===== config.mk =====
export PLATFORM = ihp-sg13g2
export DESIGN_NAME = ps2_host_transmitter
export DESIGN_NICKNAME = d
export VERILOG_FILES = /design/src/rtl/ps2_host_transmitter.sv
export SDC_FILE = /design/constraint.sdc
export NUM_CORES = 1
export LEC_CHECK = 0
export BUFFER_PORTS_ARGS = -buffer_cell sg13g2_buf_2
export CELL_PAD_IN_SITES_DETAIL_PLACEMENT = 0
export CELL_PAD_IN_SITES_GLOBAL_PLACEMENT = 1
export CORE_MARGIN = 25
export CORE_UTILIZATION = 45
export DETAILED_ROUTE_END_ITERATION = 8
export GPL_ROUTABILITY_DRIVEN = 1
export PLACE_DENSITY_LB_ADDON = 0.1
export REMOVE_ABC_BUFFERS = 1
export SETUP_SLACK_MARGIN = 0.1
export SLEW_MARGIN = 20
export SYNTH_ARGS = -nofsm -noshare
export SYNTH_HDL_FRONTEND = slang
export SYNTH_SLANG_ARGS = --single-unit

===== constraint.sdc =====
create_clock -name Master_Clock_In -period 1.35 [get_ports Master_Clock_In]
set_input_delay 0.135 -clock Master_Clock_In [delete_from_list [all_inputs] [get_ports Master_Clock_In]]
set_output_delay 0.135 -clock Master_Clock_In [all_outputs]
set_load 0.02 [all_outputs]

===== src/rtl/ps2_host_transmitter.sv =====
// PS/2 host-to-device command transmitter: sends one byte with odd parity
// over the open-drain PS2_CLK/PS2_DATA pair and reports done/ack/timeout.
// Ports: Master_Clock_In/Reset_In (sync, active-high); Tx_Data_In,
//   Tx_Valid_In, Tx_Ready_Out byte handshake; PS2_Clk_In/PS2_Data_In raw
//   pads; PS2_*_Drive_Out pull-low enables; Busy_Out bus ownership;
//   Tx_Done_Out, Tx_Ack_Err_Out, Tx_Timeout_Out one-cycle status pulses.
// Build option: define PS2_TX_RETRY_EN to retry failed frames up to
//   MAX_RETRIES times before reporting the error.
module ps2_host_transmitter #(
   parameter int INHIBIT_CYCLES       = 3000,
   parameter int REQ_CYCLES           = 25,
   parameter int START_TIMEOUT_CYCLES = 375000,
   parameter int XFER_TIMEOUT_CYCLES  = 50000,
   parameter int FILTER_LEN           = 8,
   parameter int MAX_RETRIES          = 2
) (
   input  logic       Master_Clock_In,
   input  logic       Reset_In,
   input  logic [7:0] Tx_Data_In,
   input  logic       Tx_Valid_In,
   output logic       Tx_Ready_Out,
   input  logic       PS2_Clk_In,
   input  logic       PS2_Data_In,
   output logic       PS2_Clk_Drive_Out,
   output logic       PS2_Data_Drive_Out,
   output logic       Busy_Out,
   output logic       Tx_Done_Out,
   output logic       Tx_Ack_Err_Out,
   output logic       Tx_Timeout_Out
);

   localparam int MAX_AB = (INHIBIT_CYCLES > REQ_CYCLES) ?
                           INHIBIT_CYCLES : REQ_CYCLES;
   localparam int MAX_CD = (START_TIMEOUT_CYCLES > XFER_TIMEOUT_CYCLES) ?
                           START_TIMEOUT_CYCLES : XFER_TIMEOUT_CYCLES;
   localparam int MAX_C  = (MAX_AB > MAX_CD) ? MAX_AB : MAX_CD;
   localparam int CW     = $clog2(MAX_C + 1);
   localparam int FW     = $clog2(FILTER_LEN + 1);
   localparam int RW     = $clog2(MAX_RETRIES + 2);
`ifdef PS2_TX_RETRY_EN
   localparam int RETRY_LIM = MAX_RETRIES;
`else
   localparam int RETRY_LIM = 0;
`endif

   typedef enum logic [2:0] {
      S_IDLE,
      S_INHIBIT,
      S_REQ,
      S_WAIT_CLK,
      S_SEND,
      S_ACK,
      S_WAIT_IDLE,
      S_ERR
   } state_t;

   state_t          state, state_nxt;
   logic [CW-1:0]   timer;
   logic [CW-1:0]   xfer;
   logic [3:0]      bit_idx;
   logic [8:0]      frame;
   logic [8:0]      shreg;
   logic            err_to;
   logic [RW-1:0]   retry_cnt;
   logic            accept;
   logic            fail_to, fail_ack;
   logic            retry_ok;

   // Pad conditioning: [0] = clock, [1] = data
   logic [1:0]      pad, s1, s2, filt;
   logic [FW-1:0]   fcnt [2];
   logic            clk_prev;
   logic            clk_fall;

   assign pad = {PS2_Data_In, PS2_Clk_In};

   // A filtered line only follows the synchronised pad after
   // FILTER_LEN consecutive samples that disagree with it.
   always_ff @(posedge Master_Clock_In) begin
      if (Reset_In) begin
         s1       <= 2'b11;
         s2       <= 2'b11;
         filt     <= 2'b11;
         fcnt[0]  <= '0;
         fcnt[1]  <= '0;
         clk_prev <= 1'b1;
      end else begin
         s1       <= pad;
         s2       <= s1;
         clk_prev <= filt[0];
         for (int i = 0; i < 2; i++) begin
            if (s2[i] == filt[i]) begin
               fcnt[i] <= '0;
            end else if (fcnt[i] == FW'(FILTER_LEN - 1)) begin
               fcnt[i] <= '0;
               filt[i] <= s2[i];
            end else begin
               fcnt[i] <= fcnt[i] + 1'b1;
            end
         end
      end
   end

   assign clk_fall = clk_prev & ~filt[0];
   assign accept   = Tx_Valid_In & Tx_Ready_Out;
   assign retry_ok = (retry_cnt != RW'(RETRY_LIM));

   always_comb begin
      state_nxt = state;
      fail_to   = 1'b0;
      fail_ack  = 1'b0;
      unique case (state)
         S_IDLE: begin
            if (accept) state_nxt = S_INHIBIT;
         end
         S_INHIBIT: begin
            if (timer == CW'(INHIBIT_CYCLES - 1)) state_nxt = S_REQ;
         end
         S_REQ: begin
            if (timer == CW'(REQ_CYCLES - 1)) state_nxt = S_WAIT_CLK;
         end
         S_WAIT_CLK: begin
            if (clk_fall) state_nxt = S_SEND;
            else if (timer >= CW'(START_TIMEOUT_CYCLES - 1)) fail_to = 1'b1;
         end
         S_SEND: begin
            if (xfer >= CW'(XFER_TIMEOUT_CYCLES - 1)) fail_to = 1'b1;
            else if (clk_fall && bit_idx == 4'd8) state_nxt = S_ACK;
         end
         S_ACK: begin
            if (xfer >= CW'(XFER_TIMEOUT_CYCLES - 1)) fail_to = 1'b1;
            else if (clk_fall) begin
               if (filt[1]) fail_ack = 1'b1;
               else         state_nxt = S_WAIT_IDLE;
            end
         end
         S_WAIT_IDLE: begin
            if (filt[0] && filt[1]) state_nxt = S_IDLE;
         end
         S_ERR: begin
            state_nxt = S_IDLE;
         end
         default: state_nxt = S_IDLE;
      endcase
      if (fail_to || fail_ack) state_nxt = retry_ok ? S_INHIBIT : S_ERR;
   end

   always_ff @(posedge Master_Clock_In) begin
      if (Reset_In) begin
         state     <= S_IDLE;
         timer     <= '0;
         xfer      <= '0;
         bit_idx   <= '0;
         frame     <= '0;
         shreg     <= '0;
         err_to    <= 1'b0;
         retry_cnt <= '0;
      end else begin
         state <= state_nxt;

         // Per-state timer restarts on every state change
         if (state_nxt != state)   timer <= '0;
         else if (timer != '1)     timer <= timer + 1'b1;

         if (accept) begin
            frame     <= {~^Tx_Data_In, Tx_Data_In};
            retry_cnt <= '0;
         end else if ((fail_to || fail_ack) && retry_ok) begin
            retry_cnt <= retry_cnt + 1'b1;
         end

         // First device edge: load the frame, start the transfer timer
         if (state == S_WAIT_CLK && state_nxt == S_SEND) begin
            shreg   <= frame;
            bit_idx <= '0;
            xfer    <= '0;
         end else begin
            if (state == S_SEND && clk_fall) begin
               shreg   <= {1'b0, shreg[8:1]};
               bit_idx <= bit_idx + 1'b1;
            end
            if ((state == S_SEND || state == S_ACK) && xfer != '1)
               xfer <= xfer + 1'b1;
         end

         if (state_nxt == S_ERR) err_to <= fail_to;
      end
   end

   assign Tx_Ready_Out       = (state == S_IDLE);
   assign Busy_Out           = (state != S_IDLE);
   assign PS2_Clk_Drive_Out  = (state == S_INHIBIT) || (state == S_REQ);
   // Start bit is the data pull held from REQ through WAIT_CLK
   assign PS2_Data_Drive_Out = (state == S_REQ) || (state == S_WAIT_CLK) ||
                               ((state == S_SEND) && !shreg[0]);
   assign Tx_Done_Out        = (state == S_WAIT_IDLE) && filt[0] && filt[1];
   assign Tx_Ack_Err_Out     = (state == S_ERR) && !err_to;
   assign Tx_Timeout_Out     = (state == S_ERR) && err_to;

endmodule

==> metrics.md <==
| Metric | Value |
|---|---|
| Status | finished with violations |
| Failing checks | max-fanout violations, negative setup slack |
| # port buffers | 19 |
| Hold Fails Final Rpt | 0 |
| Cells after Synth | just under 500 |
| RR Startpoint | timer[18]$_SDFFE_PP0P_ |
| Sequential cell area | 0.00399 mm² |
| Starting DRC count in detailed routing | 161 |
| Clock Power Share | 0.317 |
| Total GRT Usage | 0.0601 |
| Max-fanout violation count | 1 |
| Max-Cap Viols | 0 |
| Area of the die | between 0.03 and 0.04 mm² |
| Final setup fails | 38 |
| Cells on worst reg2reg path | 8 |
| Worst EP required | ~1.5 ns |
| Vias | 3935 |
| Minimum clock period | 1.47 ns |
| Max Fclk | 680 MHz |
| Slew HR | 0.917 |
| Pins over their slew limit | 0 |
| Residual DRC | 0 |
| WL final | around 15000 µm |
| Clock Latency Late Sink | ~0.34 ns |
| Worst Path Max Fanout | 4 |
| Global-route wire length before repair | roughly 24000 µm |
| Share of cells above drive strength 1 | 0.198 |
| Vias in the first global route | between 4000 and 5000 |
| Crit Path Class | flop to flop |
| Tapcell count | 0 |
| Final worst slack | -0.120 ns |
| Fin Setup TNS | -2.55 ns |
| Comb power frac | 0.042 |
| Area Overhead vs Synth | 31.0% |
| Synth Register Bits | 81 |
| Row cnt | 35 |
| Final Cycle Share | 1.09 |
| Total clock buffers created by CTS | 17 |
| WL Metal2 | roughly 8600 µm |
| CTS Sinks | just over 80 |
| CP endpoint kind | flop |
| Placer Congestion | between 0.4 and 0.5 |
| Sequential cell area fraction in the yosys report | 0.477 |
| CP startpoint kind | flop |
| Max IR drop VDD | 7.60 mV |
| Nets | 753 |
| R2R Path End | timer[18]$_SDFFE_PP0P_ |
| Switching Share | 0.162 |
| Worst slew pin tran | 0.209 ns |
| Fin area | 0.0109 mm² |
| Hold depth | 4 |
| Core Box Area | between 0.015 and 0.02 mm² |
| RSZ-0062 raised after global routing | yes |
| Vias per cell | about 5.2 |
| Top FF cell, synth | dfrbpq_1 |
| Power share of the sequential group | 0.640 |
| R2r setup slk | -0.12 ns |
| DRT antenna net count | 0 |
| Internal power | 4.28 mW |
| Reg clk slew, reported paths | approximately 0.04 ns |
| H-tree levels | 4 |
| Sw Pwr | roughly 830 µW |
| Hold Path Origin | Tx_Valid_In |
| Synthesized area per cell | around 17 µm² |
| Die Y | ~190 µm |
| Synth Warn # | 1 |
| Diode count | 0 |
| I/O Pins | 20 |
| Gr ovfl total | 0 |
| Initial Util | 0.464 |
| Horiz. Die Dim | 186 µm |
| Non-filler cells, final | ~750 |
| LEAKAGE | around 490 nW |
| First-pass detailed-route iteration total | 4 |
| Largest net degree at the start of global routing | 17 |
| Dpl ws | -0.186 ns |
| Clock Tree Buf Depth | 2 |
| Hold_ws | around 0.088 ns |
| Post-synthesis cell type count | 37 |
| Fill cells | about 980 |
| Clock root buffer | buf_4 |
| HPWL Detailed | about 11000 µm |
| Area of the multi-input gates | 0.00400 mm² |
| Hold WC Path Type | primary input to flop |
| Initial antenna violation count | 0 |
| Placed insts | slightly below 700 |
| Top-area cell type share of the netlist area | 0.477 |
| Largest cells by area after synthesis | dfrbpq_1, xnor2_1, nor2_1 |
| Placed inst area | approximately 0.0095 mm² |
| CP arrival | 1.66 ns |
| Post-synthesis cell area | between 0.008 and 0.009 mm² |
| Per-cell routed wire length | around 20 µm |
| Metal4 routed WL | between 150 and 200 µm |
| Post-synth top area cell | dfrbpq_1 |
| CTS tree | built |
| Pwr/cell area | 469 mW/mm² |
| Final Power | between 5 and 6 mW |
| Clock skew | around 0.007 ns |
| Util after Layout | 0.608 |
| Hold Crit Endpoint | frame[0]$_SDFFE_PP0P_ |
| WL Metal3 | ~6100 µm |
placed cells by master (no fill, tap or decap), types with 13 or more instances in the layout:
cell / count
buf_8: 29
nand3_1: 19
nor4_2: 25
buf_1: 115
or2_1: 13
dfrbpq_1: 71
xnor2_1: 32
inv_1: 24
nand2_1: 42
a21oi_1: 35
xor2_1: 14
tiehi: 81
nand4_1: 13
nor2_1: 51
buf_2: 42
synthesized netlist by cell type, types with 2 or more instances:
cell type / instances
dfrbpq_1: 81
nor2_1: 57
nand2_1: 49
a21oi_1: 40
xnor2_1: 32
nand3_1: 19
buf_1: 18
nor4_1: 18
xor2_1: 14
and2_1: 13
nand4_1: 13
nor4_2: 13
or2_1: 13
nand2b_1: 12
nor3_1: 11
and3_1: 9
inv_1: 9
nor2b_1: 9
buf_8: 8
o21ai_1: 8
and4_1: 7
buf_2: 6
nand3b_1: 5
buf_4: 4
nor3_2: 4
a21o_1: 3
mux2_1: 3
a221oi_1: 2
buf_16: 2
nor2_2: 2
or4_1: 2
layer usage:
layer / share of wire / GRT usage / vias up
Metal1: - / - / 2175
Metal2: 0.58 / 0.154 / 1702
Metal3: 0.41 / 0.0921 / 58
Metal4: 0.013 / 0.000656 / 0
Metal5: 0 / 0 / -
flip-flops by register name, indices dropped and copies added, names as in the netlist:
register / flops
shreg: 9
xfer: 19
s2: 2
bit_idx: 4
state: 3
frame: 9
fcnt: 8
filt: 2
retry_cnt: 2
s1: 2
timer: 19
err_to: 1
clk_prev: 1
critical path, cell delays in order, from the launching register on:
cell and delay (ns):
dfrbpq_2 0.19, nor4_2 0.14, nand3_1 0.13, or3_2 0.20
a221oi_1 0.14, and4_1 0.20, nor2_2 0.09, buf_8 0.10
nor4_2 0.15
area by class of cell:
type,instances,area share
multi-input combinational,362,0.367
sequential,81,0.366
timing repair buffer,187,0.164
tie,81,0.0540
clock buffer,17,0.0360
clock inverter,15,0.00750
inverter,10,0.00516
kinds of logic (layout without fill, tap and decap cells):
family / after synthesis / count (layout) / synth area share
other: 1 / 81 / 0.000873
DFF: 81 / 81 / 0.477
AOI/OAI and AO/OA: 54 / 54 / 0.0617
muxes: 3 / 3 / 0.00655
and+or+nand+nor: 259 / 259 / 0.304
buffers and inverters: 48 / 229 / 0.0696
xor gates and xnor gates: 46 / 46 / 0.0803
worst max-delay path by stage:
| stage | startpoint | endpoint | slack [ns] | cells past startpoint |
|---|---|---|---|---|
| 2_1_floorplan | timer[8]$_SDFFE_PP0P_ | timer[0]$_SDFFE_PP0P_ | -0.60 | 6 |
| 3_3_place_gp | timer[13]$_SDFFE_PP0P_ | timer[15]$_SDFFE_PP0P_ | -0.10 | 8 |
| 3_5_place_dp | timer[18]$_SDFFE_PP0P_ | timer[18]$_SDFFE_PP0P_ | -0.19 | 8 |
| 4_1_cts | timer[18]$_SDFFE_PP0P_ | timer[18]$_SDFFE_PP0P_ | -0.14 | 8 |
| 5_1_grt | timer[13]$_SDFFE_PP0P_ | timer[18]$_SDFFE_PP0P_ | -0.26 | 8 |
| 6_report | timer[18]$_SDFFE_PP0P_ | timer[18]$_SDFFE_PP0P_ | -0.12 | 8 |
power groups by stage:
stage	sequential, mW	combinational (mW)	clock, mW
detailed placement	3.30	0.175	0
global route	3.27	0.241	1.76
finish	3.27	0.217	1.62
CTS	3.27	0.215	1.66
floorplan	3.30	0.0987	0
global placement	3.30	0.171	0
what timing repair did:
item	CTS	global route
hold buffers	11	0
pin swaps	32	26
hold endpoints to repair	10	0
resized for setup	52	32
endpoints found under the setup margin	53	59
setup buffers	18	14
gates cloned	0	0
(Power assumes the default switching activity.)
